<file path="src/rtl/mem_readback_engine.sv">
// mem_readback_engine
// Streams a block of mainMem words out as {address, data} beats. After a
// start request it walks word-aligned addresses upward, issuing one read per
// word, waits READ_LATENCY non-busy cycles for the data, and holds each
// captured word on a valid/ready output until the consumer takes it.
// READ_LATENCY must lie in 1..7 (it is loaded into a 3-bit countdown).

module mem_readback_engine #(
  parameter int READ_LATENCY = 1,
  parameter int CNT_W        = 16
) (
  input  logic             clock,
  input  logic             reset,
  input  logic             start,
  input  logic [0:31]      base_addr,
  input  logic [0:CNT_W-1] word_count,
  output logic [0:31]      mem_addr,
  output logic             mem_enable,
  output logic             mem_wren,
  output logic [0:1]       mem_acc_size,
  input  logic             mem_busy,
  input  logic [0:31]      mem_data,
  output logic             out_valid,
  input  logic             out_ready,
  output logic [0:31]      out_addr,
  output logic [0:31]      out_data,
  output logic             active,
  output logic             done
);

  localparam logic [2:0] S_IDLE  = 3'd0;
  localparam logic [2:0] S_ISSUE = 3'd1;
  localparam logic [2:0] S_WAIT  = 3'd2;
  localparam logic [2:0] S_HOLD  = 3'd3;
  localparam logic [2:0] S_FIN   = 3'd4;

  localparam logic [2:0]       LAT_LOAD = 3'(READ_LATENCY);
  localparam logic [0:CNT_W-1] CNT_ONE  = CNT_W'(1);
  localparam logic [0:CNT_W-1] CNT_ZERO = '0;

  // Byte address forced onto a word boundary; the two low bits are dropped.
  function automatic logic [0:31] word_align(input logic [0:31] a);
    return a & 32'hFFFF_FFFC;
  endfunction

  // Next word address; wraps from 32'hFFFFFFFC to 0 by plain modular add.
  function automatic logic [0:31] next_word(input logic [0:31] a);
    return a + 32'd4;
  endfunction

  // Remaining-word count after one beat is accepted (CNT_W-bit unsigned).
  function automatic logic [0:CNT_W-1] dec_count(input logic [0:CNT_W-1] c);
    return c - CNT_ONE;
  endfunction

  logic [2:0]       state;
  logic [0:31]      addr;
  logic [0:CNT_W-1] rem;
  logic [2:0]       lat;

  logic handshake;
  logic last_word;
  logic capture;

  assign handshake = (state == S_HOLD) && out_ready;
  assign last_word = (rem == CNT_ONE);
  assign capture   = (state == S_WAIT) && !mem_busy && (lat == 3'd1);

  // Sequencer: state, latency countdown and remaining-word counter.
  always_ff @(posedge clock) begin
    if (reset) begin
      state <= S_IDLE;
      rem   <= CNT_ZERO;
      lat   <= 3'd0;
    end else begin
      case (state)
        S_IDLE: begin
          if (start) begin
            rem   <= word_count;
            state <= (word_count == CNT_ZERO) ? S_FIN : S_ISSUE;
          end
        end
        S_ISSUE: begin
          if (!mem_busy) begin
            lat   <= LAT_LOAD;
            state <= S_WAIT;
          end
        end
        S_WAIT: begin
          if (!mem_busy) begin
            lat <= lat - 3'd1;
            if (lat == 3'd1) begin
              state <= S_HOLD;
            end
          end
        end
        S_HOLD: begin
          if (out_ready) begin
            rem   <= dec_count(rem);
            state <= last_word ? S_FIN : S_ISSUE;
          end
        end
        S_FIN: begin
          state <= S_IDLE;
        end
        default: begin
          state <= S_IDLE;
        end
      endcase
    end
  end

  // Address walker: latched on start, advanced one word per accepted beat.
  // Cleared on reset so mem_addr reads back as zero.
  always_ff @(posedge clock) begin
    if (reset) begin
      addr <= 32'd0;
    end else if ((state == S_IDLE) && start) begin
      addr <= word_align(base_addr);
    end else if (handshake) begin
      addr <= next_word(addr);
    end
  end

  // Output word register: captures the read result when the countdown
  // expires and stays frozen through HOLD until the handshake.
  always_ff @(posedge clock) begin
    if (reset) begin
      out_addr <= 32'd0;
      out_data <= 32'd0;
    end else if (capture) begin
      out_addr <= addr;
      out_data <= mem_data;
    end
  end

  // Status and memory strobes decoded straight from the state register.
  always_comb begin
    mem_enable = (state == S_ISSUE) || (state == S_WAIT);
    out_valid  = (state == S_HOLD);
    done       = (state == S_FIN);
    active     = (state != S_IDLE);
  end

  assign mem_addr     = addr;
  assign mem_wren     = 1'b0;
  assign mem_acc_size = 2'b00;

endmodule

</file>
<file path="config.mk">
export PLATFORM = ihp-sg13g2
export DESIGN_NAME = mem_readback_engine
export DESIGN_NICKNAME = d
export VERILOG_FILES = /design/src/rtl/mem_readback_engine.sv
export SDC_FILE = /design/constraint.sdc
export NUM_CORES = 1
export LEC_CHECK = 0
export BUFFER_PORTS_ARGS = -buffer_cell sg13g2_buf_2
export CAP_MARGIN = 40
export CORE_UTILIZATION = 50
export DETAILED_ROUTE_END_ITERATION = 10
export MAX_ROUTING_LAYER = Metal4
export PLACE_DENSITY = 0.78
export SLEW_MARGIN = 20
export SYNTH_ARGS = -nofsm -noshare
export SYNTH_HDL_FRONTEND = slang
export SYNTH_SLANG_ARGS = --single-unit
</file>
<file path="constraint.sdc">
create_clock -name clock -period 1.5 [get_ports clock]
set_input_delay 0.075 -clock clock [delete_from_list [all_inputs] [get_ports clock]]
set_output_delay 0.075 -clock clock [all_outputs]
set_load 0.005 [all_outputs]
</file>
==> results by group, run 1 <==
Cells and area
  – Final Core Density: 0.758
  – Layout cell share with drive strength beyond 1: 0.201
  – Final nets: 1,312
  – Layout fillers: 1,018
  – Commonest cells after routing, fill and taps aside: 188 x buf_2, 148 x nand2_1, 114 x dfrbpq_1, 114 x tiehi, 102 x a21oi_1
  – Most common cell after layout, fill and taps aside: buf_2
  – Area Growth Syn to Fin: 46.4%
  – ANT cells: 0

Clock tree
  – CTS tree: done
  – Htree depth: 5
  – Root buf cell: buf_8
  – CTS Buf Count: 49
  – Clk buf depth: 3
  – Clk pin slew, worst setup/hold paths: 0.02 ns
  – Worst skew pair latency: 0.37 ns
  – CTS Sinks: 114

STA
  – Fin. max-slew vios: 0
  – Max-fanout violation count: 1
  – Part of the cycle the worst path needs: 0.922
  – Final Worst Setup Slack: 0.117 ns
  – Fin crit period: 1.38 ns
  – Setup Skew: 0.00857 ns
  – Relative slew slack: 0.870
  – Final Hold Viols: 0
  – Max Freq: 723 MHz
  – Worst slew pin tran: 0.326 ns
  – # setup viols final: 0

Yosys
  – Part of the Yosys area used for sequential elements: 0.482
  – Yosys warns: 1
  – Synth Instances: 781
  – Flops & latches, synth: 114
  – Cell variety after synth: 35
  – Avg Inst Size Synth: 14.8 um^2
  – Cell area after synthesis: 11,600 um^2

Worst setup path
  – Kind of critical path: register to register
  – Crit end category: register
  – WP data arrival: 1.61 ns
  – Crit path required time: 1.73 ns
  – Critical Path Fanout Max: 5
  – Worst Setup Start Kind: register

Routing
  – Antenna Nets Post-Route: 0
  – Metal3 Wirelength: 12.1 mm
  – Metal4 wire length: 1.22 mm
  – DRC: 0
  – Drt total wl: 30.2 mm
  – Initial drt markers: 494
  – TritonRoute pass-1 iters: 4
  – Metal2 wire length: 16.9 mm
  – Vias/cell: 5.63
  – Via count: 6,974
  – Post-DR wirelength/cell: 24.3 um

Power
  – Maximum VDD drop: 11,500 uV
  – Design Power: 9830 uW
  – Leak pwr: 0.465 uW
  – Power Density: 580 nW/um^2

Global route
  – GRT Total Usage: 0.160
  – Vias in the first global route: 6,965
  – Global Route Metal3 Usage: 0.163
  – Overflow after GRT: 0
  – Metal2 usage: 0.311
  – Largest net degree at the start of global routing: 17
  – First-pass GRT wire length: 46.5 mm
  – Grt peak-use layer: Metal2
  – Metal4 Usage GRT: 0.00308
  – Antenna violations before repair: 0

Die
  – Die width: 187 um
  – Die ar.: 35,000 um^2
  – Ports: 188
  – Num tapcells: 0
  – Initial Util: 0.518
  – Die Y-Extent: 187 um
  – Core Rows: 39
  – Core box area: 22,400 um^2

Job
  – Max-cap viol count: 0

Placed design
  – Global placer's final weighted congestion: 0.678
  – Place WS: 0.0525 ns
  – DP HPWL: 21.8 mm
  – Number of port buffers: 178

Status
  – Outcome: complete, but fails checks
  – Failing checks: max-fanout violations

Worst hold path
  – Worst hold-check path type: input pin to register
## cell type report
class	instances	area (um^2)	share of cell area
Clock buffer	49	1500	0.0888
Clock inverter	14	76.2	0.00450
Inverter	20	109	0.00643
Multi-Input combinational cell	562	5200	0.307
Sequential cell	114	5580	0.330
Tie cell	121	878	0.0518
Timing Repair Buffer	359	3590	0.212
## path summary, 6_finish.rpt
kind                  from           end  slack [ns]  cells past startpoint
min          base_addr[27]  mem_addr[27]        0.02                      4
min reg2reg   out_addr[13]  out_addr[13]        0.30                      2
max reg2reg   mem_addr[21]   mem_addr[3]        0.12                      6
max           mem_addr[21]   mem_addr[3]        0.12                      6
## layer usage
metal	vias up	share of wire
Metal4	0	0.040
Metal1	3580	-
Metal5	-	0
Metal3	216	0.40
Metal2	3178	0.56
## synth_stat cells
master	count	area share
and4_1	5	0.0063
a21o_1	13	0.014
tiehi	1	0.00063
inv_1	20	0.0094
nand3b_1	4	0.0044
or4_1	4	0.0050
tielo	1	0.00063
nand2b_1	18	0.014
xnor2_1	2	0.0025
or3_1	4	0.0044
buf_8	2	0.0041
dfrbpq_1	114	0.48
nor4_1	25	0.024
and2_1	16	0.013
nor2b_1	9	0.0071
buf_1	61	0.038
nor2_1	39	0.024
a21oi_1	102	0.080
nand4_1	24	0.023
or2_1	3	0.0024
nand2_2	2	0.0019
nand2_1	148	0.093
nor2b_2	1	0.0011
o21ai_1	45	0.035
mux2_1	4	0.0063
a221oi_1	5	0.0063
buf_2	18	0.014
mux4_1	1	0.0033
nor3_1	38	0.030
and3_1	3	0.0033
a22oi_1	12	0.011
nand3_1	29	0.023
nor4_2	5	0.0094
buf_4	2	0.0025
xor2_1	1	0.0013
## worst max-delay path, cell delays in order, from the launching register on
cell      delay, ns
dfrbpq_1       0.18
nand4_1        0.15
buf_1          0.15
or4_1          0.28
nor4_2         0.25
nand2b_1       0.14
nand4_1        0.10
## logic make-up (layout without fill, tap and decap cells)
kind of cell,Yosys count,count (layout),share of synthesized area
AND/OR/NAND/NOR,377,377,0.288
AO/OA/AOI/OAI,177,177,0.147
buffers and inverters,103,442,0.0683
flip-flops,114,114,0.482
multiplexers,5,5,0.00956
XOR/XNOR,3,3,0.00376
other,2,121,0.00125
## sequential cells by signal, summed over array words and instances (netlist names)
signal and flops:
out_addr 30, out_data 32, rem 16, state 3, mem_addr 30, lat 3
## power breakdown
group          switching [uW]  internal [uW]
clock network            1270           3180
logic                     510            448
registers                 107           4320
## stage by stage
step           hold WS [ns]  instances  instance area (um^2)  TNS, ns
5_1_grt             0.00800       1239                 16900  -0.0128
2_1_floorplan         0.181        900                 12400        0
3_5_place_dp          0.248       1107                 14200        0
3_3_place_gp          0.244       1107                 14200        0
6_report             0.0188       1239                 16900        0
4_1_cts             0.00165       1237                 16900        0
## timing repair
| action | 4_1_cts | 5_1_grt |
|---|---|---|
| hold endpoints to repair | 69 | 1 |
| hold buffers | 66 | 1 |
| cloned | 0 | 0 |
| pin swaps | 0 | 1 |
| setup buffers | 1 | 1 |
| endpoints found under the setup margin | 1 | 27 |
| resized for setup | 0 | 1 |
No activity file was read; power rests on OpenSTA's default activity.
==> run 2, diff against run 1 <==
--- a/config.mk
+++ b/config.mk
@@ -7,10 +7,11 @@
 export LEC_CHECK = 0
 export BUFFER_PORTS_ARGS = -buffer_cell sg13g2_buf_2
 export CAP_MARGIN = 40
-export CORE_UTILIZATION = 50
+export CORE_MARGIN = 22
+export CORE_UTILIZATION = 54
 export DETAILED_ROUTE_END_ITERATION = 10
 export MAX_ROUTING_LAYER = Metal4
-export PLACE_DENSITY = 0.78
+export PLACE_DENSITY = 0.83
 export SLEW_MARGIN = 20
 export SYNTH_ARGS = -nofsm -noshare
 export SYNTH_HDL_FRONTEND = slang
==> constraint.sdc (replaced) <==
create_clock -name clock -period 1.55 [get_ports clock]
set_input_delay 0.0775 -clock clock [delete_from_list [all_inputs] [get_ports clock]]
set_output_delay 0.0775 -clock clock [all_outputs]
set_load 0.005 [all_outputs]
==> run 2 against run 1 <==
The run still ends with max-fanout violations unresolved. Total power shrank 2.4%. Count of clock-buffer cells in the layout is the same. Non-clock buffer count shrank 5. Cell count shrank 0.40%. First-iteration DRC count grew 44%. Critical path depth grew 2. Critical path type unchanged. Largest cell class unchanged. Highest routed layer unchanged.
==> results by group, run 2 (synthesized netlist as in run 1, its figures left out) <==
Power
  – Clock share of power: 0.455 (was 0.453)
  – Design Power: 9590 uW (was 9830 uW)
  – Power Density: 565 nW/um^2 (was 580 nW/um^2)
  – Switch share: 0.198 (was 0.192)
  – Leak pwr: 0.390 uW (was 0.465 uW)
  – Maximum VDD drop: 14,400 uV (was 11,500 uV)
  – Flop pwr share: 0.447 (was 0.450)
  – Comb pwr share: 0.098 (was 0.097)
  – P_sw: 1900 uW (was 1890 uW)
  – Pint: 7690 uW (was 7950 uW)

Global route
  – First-pass GRT wire length: 50.3 mm (was 46.5 mm)
  – Metal4 Usage GRT: 0.00571 (was 0.00308)
  – Metal2 usage: 0.336 (was 0.311)
  – GRT Total Usage: 0.168 (was 0.160)
  – Overflow after GRT: 0 (unchanged)
  – Grt peak-use layer: Metal2 (unchanged)
  – Vias in the first global route: 7,102 (was 6,965)
  – Antenna violations before repair: 0 (unchanged)
  – Global Route Metal3 Usage: 0.165 (was 0.163)
  – Largest net degree at the start of global routing: 17 (unchanged)

Die
  – Ports: 188 (unchanged)
  – Die width: 190 um (was 187 um)
  – Num tapcells: 0 (unchanged)
  – Core box area: 21,000 um^2 (was 22,400 um^2)
  – Initial Util: 0.552 (was 0.518)
  – Die ar.: 36,300 um^2 (was 35,000 um^2)
  – Die Y-Extent: 190 um (was 187 um)
  – Core Rows: 38 (was 39)

Clock tree
  – Clk buf depth: 3 (unchanged)
  – CTS tree: done (unchanged)
  – CTS Sinks: 114 (unchanged)
  – Worst skew pair latency: 0.37 ns (about the same)
  – Clk pin slew, worst setup/hold paths: 0.03 ns (was 0.02 ns)
  – Root buf cell: buf_8 (unchanged)
  – Htree depth: 5 (unchanged)
  – CTS Buf Count: 49 (unchanged)

STA
  – Min Hold Slack: 0.0199 ns (was 0.0188 ns)
  – Fin crit period: 1.43 ns (was 1.38 ns)
  – Max Freq: 701 MHz (was 723 MHz)
  – Final Worst Setup Slack: 0.122 ns (was 0.117 ns)
  – Setup Skew: 0.0113 ns (was 0.00857 ns)
  – Fin. max-slew vios: 0 (unchanged)
  – Worst slew pin tran: 0.365 ns (was 0.326 ns)
  – Max-fanout violation count: 1 (unchanged)
  – Relative slew slack: 0.855 (was 0.870)
  – # setup viols final: 0 (unchanged)
  – Final Hold Viols: 0 (unchanged)
  – Part of the cycle the worst path needs: 0.921 (was 0.922)

Worst setup path
  – Setup crit start: state[1] (was mem_addr[21])
  – Cell depth of the worst flop-to-flop path: 8 (was 6)
  – Worst Setup Start Kind: register (unchanged)
  – Kind of critical path: register to register (unchanged)
  – CP endpoint: out_data[17] (was mem_addr[3])
  – WP data arrival: 1.65 ns (was 1.61 ns)
  – Crit end category: register (unchanged)
  – Crit path required time: 1.78 ns (was 1.73 ns)
  – R2R Path End: out_data[17] (was mem_addr[3])
  – Reg2reg setup slack: 0.12 ns (about the same)
  – Worst r2r src: state[1] (was mem_addr[21])
  – Critical Path Fanout Max: 8 (was 5)

Placed design
  – Placed instance count: 1,105 (was 1,107)
  – Number of port buffers: 178 (unchanged)
  – Place WS: 0.0412 ns (was 0.0525 ns)
  – Global placer's final weighted congestion: 0.683 (was 0.678)
  – DP HPWL: 22.6 mm (was 21.8 mm)

Cells and area
  – Most flop-heavy register: out_data (unchanged)
  – ANT cells: 0 (unchanged)
  – Layout cell share with drive strength beyond 1: 0.220 (was 0.201)
  – Final Core Density: 0.810 (was 0.758)
  – Layout Cells excl Fill: 1,234 (was 1,239)
  – Commonest cells after routing, fill and taps aside: 202 x buf_2, 147 x nand2_1, 114 x tiehi (was 188 x buf_2, 148 x nand2_1, 114 x dfrbpq_1, 114 x tiehi, 102 x a21oi_1)
  – Area Growth Syn to Fin: 46.7% (was 46.4%)
  – Final nets: 1,307 (was 1,312)
  – Most common cell after layout, fill and taps aside: buf_2 (unchanged)
  – Max reg flops: 32 (unchanged)

Routing
  – TritonRoute pass-1 iters: 5 (was 4)
  – Via count: 7,307 (was 6,974)
  – Initial drt markers: 709 (was 494)
  – DRC: 0 (unchanged)
  – Drt total wl: 33.2 mm (was 30.2 mm)
  – Antenna Nets Post-Route: 0 (unchanged)
  – Vias/cell: 5.92 (was 5.63)
  – Post-DR wirelength/cell: 26.9 um (was 24.3 um)

Status
  – Outcome: complete, but fails checks (unchanged)
  – Failing checks: max-fanout violations (unchanged)

Worst hold path
  – Worst hold-check path type: input pin to register (unchanged)

Job
  – Max-cap viol count: 0 (unchanged)
[run 2: cell types whose count changed in the layout (fill, tap and decap cells not counted), sizes merged]
cell and delta:
buf -2, dlygate4sd3 -3
[run 2: how the worst min path moves through the flow]
stage | start | to | cells after the start
2_1_floorplan | mem_data[0] | out_data[0] | 2
3_3_place_gp | mem_data[2] | out_data[2] | 3
3_5_place_dp | mem_data[27] | out_data[27] | 3
4_1_cts | base_addr[25] | mem_addr[25] | 4
5_1_grt | base_addr[25] | mem_addr[25] | 4
6_report | base_addr[25] | mem_addr[25] | 4
[run 2: final cells by class]
class                           count  area [um^2]
Multi-Input combinational cell    562         5210
Inverter                           20          109
Clock buffer                       49         1500
Clock inverter                     14         76.2
Fill cell                         813         3980
Sequential cell                   114         5590
Tie cell                          121          878
Timing Repair Buffer              354         3610
[run 2: routing by layer]
metal   routed length (um)  up-vias
Metal3               13000      391
Metal1                   -     3560
Metal5                   0        -
Metal2               17800     3356
Metal4                2390        0
[run 2: per-stage QoR]
| step | setup TNS (ns) | area [um^2] |
|---|---|---|
| detailed placement | 0 | 14300 |
| global route | -0.0135 | 17000 |
| finish | 0 | 17000 |
| global placement | 0 | 14300 |
| floorplan | 0 | 12400 |
| CTS | 0 | 16900 |
[run 2: timing repair]
item                                    in CTS  in global routing
endpoints found under the hold margin       68                  0
setup buffers                                0                  2
resized for setup                            0                  7
endpoints found under the setup margin       0                 48
hold buffers                                64                  0
[run 2: worst max-delay path, cell delays in order (launching register included)]
cell and delay [ns]:
dfrbpq_1 0.23, nor2b_2 0.19, nor2b_2 0.21, and2_1 0.15, buf_8 0.10, buf_2 0.09, buf_2 0.13, nand2_1 0.09
a21oi_1 0.09
[run 2: power by group through the flow]
stage               registers (uW)  logic (uW)  clock network (uW)
finish                        4290         939                4360
global route                  4300        1030                4540
CTS                           4290         905                4360
detailed placement            4310         796                   0
global placement              4310         783                   0
floorplan                     4270         498                   0
==> run 3, diff against run 2 <==
--- a/config.mk
+++ b/config.mk
@@ -12,6 +12,7 @@
 export DETAILED_ROUTE_END_ITERATION = 10
 export MAX_ROUTING_LAYER = Metal4
 export PLACE_DENSITY = 0.83
+export SKIP_CTS_REPAIR_TIMING = 1
 export SLEW_MARGIN = 20
 export SYNTH_ARGS = -nofsm -noshare
 export SYNTH_HDL_FRONTEND = slang
==> constraint.sdc (replaced) <==
create_clock -name clock -period 1.5 [get_ports clock]
set_input_delay 0.075 -clock clock [delete_from_list [all_inputs] [get_ports clock]]
set_output_delay 0.075 -clock clock [all_outputs]
set_load 0.005 [all_outputs]
==> run 3 against run 2 <==
The flow finishes with violations (negative hold slack, max-fanout violations). Clock skew up 0.0089 ns. Sequential power up 3%. Sequential share of layout area about the same. First-iteration DRC count down 16%. Register-to-register slack worse by 0.03 ns. Fmax up 1.1%. Combinational power up 4.2%. Die area unchanged. Worst setup slack worse by 0.034 ns. Clock power up 2%. Core utilization about the same. Largest cell class unchanged. Largest power group unchanged.
==> results by group, run 3 (synthesized netlist as in run 1, its figures left out) <==
Worst setup path
  – WP buf/inv: 1 (was 3)
  – Crit-path cells: nand4_1 > nor4_2 > buf_1 > and3_1 > nor3_1 > nor4_1 (was nor2b_2 > nor2b_2 > and2_1 > buf_8 > buf_2 > buf_2 > nand2_1 > a21oi_1)
  – Cell family with most CP delay: simple AND/OR/NAND/NOR gates (unchanged)
  – Crit end category: register (unchanged)
  – Crit path required time: 1.73 ns (was 1.78 ns)
  – Worst Setup Start Kind: register (unchanged)
  – Slowest cell on crit path: nand4_1 (was dfrbpq_1)
  – Kind of critical path: register to register (unchanged)
  – Slowest stage delay, CP: 0.27 ns (was 0.23 ns)
  – WP data arrival: 1.64 ns (was 1.65 ns)
  – Critical Path Fanout Max: 7 (was 8)

STA
  – Fin crit period: 1.41 ns (was 1.43 ns)
  – Setup Skew: 0.0203 ns (was 0.0113 ns)
  – RSZ-0062 raised after global routing: no
  – # setup viols final: 0 (unchanged)
  – Min Hold Slack: -0.00713 ns (was 0.0199 ns)
  – Max Freq: 708 MHz (was 701 MHz)
  – Max-fanout violation count: 1 (unchanged)
  – Setup_tns: 0 ns (unchanged)
  – Relative slew slack: 0.849 (was 0.855)
  – Final Hold Viols: 1 (was 0)
  – Worst slew pin tran: 0.379 ns (was 0.365 ns)
  – Part of the cycle the worst path needs: 0.941 (was 0.921)
  – Fin. max-slew vios: 0 (unchanged)

Status
  – Failing checks: negative hold slack, max-fanout violations (was max-fanout violations)
  – Outcome: complete, but fails checks (unchanged)

Die
  – Num tapcells: 0 (unchanged)
  – Die Y-Extent: 190 um (unchanged)
  – Initial Util: 0.552 (unchanged)
  – Core Rows: 38 (unchanged)
  – Core box area: 21,000 um^2 (unchanged)
  – Die ar.: 36,300 um^2 (unchanged)
  – Ports: 188 (unchanged)
  – Die width: 190 um (unchanged)

Clock tree
  – Htree depth: 5 (unchanged)
  – Root buf cell: buf_8 (unchanged)
  – Worst skew pair latency: 0.37 ns (about the same)
  – CTS tree: done (unchanged)
  – Clk buf depth: 3 (unchanged)
  – CTS Buf Count: 49 (unchanged)
  – Clk pin slew, worst setup/hold paths: 0.03 ns (about the same)
  – CTS Sinks: 114 (unchanged)

Global route
  – Metal4 Usage GRT: 0.00124 (was 0.00571)
  – Grt peak-use layer: Metal2 (unchanged)
  – First-pass GRT wire length: 44.4 mm (was 50.3 mm)
  – Global Route Metal3 Usage: 0.156 (was 0.165)
  – Vias in the first global route: 6,586 (was 7,102)
  – GRT Total Usage: 0.148 (was 0.168)
  – Antenna violations before repair: 0 (unchanged)
  – Largest net degree at the start of global routing: 17 (unchanged)
  – Metal2 usage: 0.284 (was 0.336)
  – Overflow after GRT: 0 (unchanged)

Power
  – Leak pwr: 0.386 uW (was 0.390 uW)
  – Maximum VDD drop: 11,700 uV (was 14,400 uV)
  – Power Density: 581 nW/um^2 (was 565 nW/um^2)

Cells and area
  – Commonest cells after routing, fill and taps aside: 187 x buf_2, 148 x nand2_1, 114 x dfrbpq_1, 114 x tiehi, 105 x buf_1 (was 202 x buf_2, 147 x nand2_1, 114 x tiehi)
  – Layout cell share with drive strength beyond 1: 0.201 (was 0.220)
  – Layout Cells excl Fill: 1,242 (was 1,234)
  – Final nets: 1,315 (was 1,307)
  – Final instance area: 17,000 um^2 (about the same)
  – Area Growth Syn to Fin: 46.6% (was 46.7%)
  – Max reg flops: 32 (unchanged)
  – Most common cell after layout, fill and taps aside: buf_2 (unchanged)
  – Most flop-heavy register: out_data (unchanged)
  – ANT cells: 0 (unchanged)

Routing
  – Via count: 7,188 (was 7,307)
  – Drt total wl: 32.2 mm (was 33.2 mm)
  – Post-DR wirelength/cell: 25.9 um (was 26.9 um)
  – DRC: 0 (unchanged)
  – TritonRoute pass-1 iters: 4 (was 5)
  – Antenna Nets Post-Route: 0 (unchanged)
  – Initial drt markers: 596 (was 709)
  – Vias/cell: 5.79 (was 5.92)

Placed design
  – Dpl cell area: 14,300 um^2 (about the same)
  – Global placer's final weighted congestion: 0.682 (was 0.683)
  – Number of port buffers: 178 (unchanged)
  – DP HPWL: 22.7 mm (was 22.6 mm)
  – Placed instance count: 1,114 (was 1,105)

Worst hold path
  – Worst hold-check path type: input pin to register (unchanged)

Job
  – Max-cap viol count: 0 (unchanged)
-- run 3: changes by cell type in the layout (fill, tap and decap cells not counted) --
cell	delta
nand2_1	+1
nor2b_2	-1
dfrbpq_1	+1
nand2_2	-1
dfrbpq_2	-1
nor2b_1	+1
buf_2	-15
buf_1	+24
buf_4	-1
nor4_1	+2
nor4_2	-2
-- run 3: layout make-up --
type                    count  area (um^2)
fillers                   841         3990
repair buffers            362         3640
clock inverters            14         76.2
flip-flops and latches    114         5580
tie cells                 121          878
inverters                  20          109
multi-input cells         562         5190
clock buffers              49         1500
-- run 3: path summary, 6_finish.rpt --
kind / cells past startpoint / start / to / slack (ns)
setup / recovery: 6 / mem_addr[27] / mem_addr[2] / 0.09
hold reg to reg: 2 / out_data[14] / out_data[14] / 0.30
hold / removal: 4 / base_addr[0] / mem_addr[0] / -0.007
setup reg to reg: 6 / mem_addr[27] / mem_addr[2] / 0.09
-- run 3: metrics by stage --
| step | setup slack [ns] | power, uW | util |
|---|---|---|---|
| after floorplan | 0.172 | 4930 | - |
| after global placement | 0.145 | 5270 | 0.684 |
| after detailed placement | 0.0772 | 5280 | 0.684 |
| after CTS | 0.0632 | 9730 | 0.760 |
| after global routing | 0.00494 | 10200 | 0.810 |
| final | 0.0880 | 9860 | 0.810 |
-- run 3: worst reg2reg max path: stages (launching register included) --
cell      delay, ns
dfrbpq_1       0.18
nand4_1        0.27
nor4_2         0.26
buf_1          0.22
and3_1         0.16
nor3_1         0.04
nor4_1         0.15
-- run 3: power breakdown --
part | switching (uW) | total [uW] | internal (uW)
Sequential | 106 | 4420 | 4320
Clock | 1270 | 4460 | 3180
Combinational | 531 | 978 | 446
-- run 3: layer usage --
metal | wire length [um] | vias to the layer above
Metal5 | 0 | -
Metal4 | 1940 | 0
Metal3 | 12700 | 334
Metal2 | 17500 | 3268
Metal1 | - | 3586
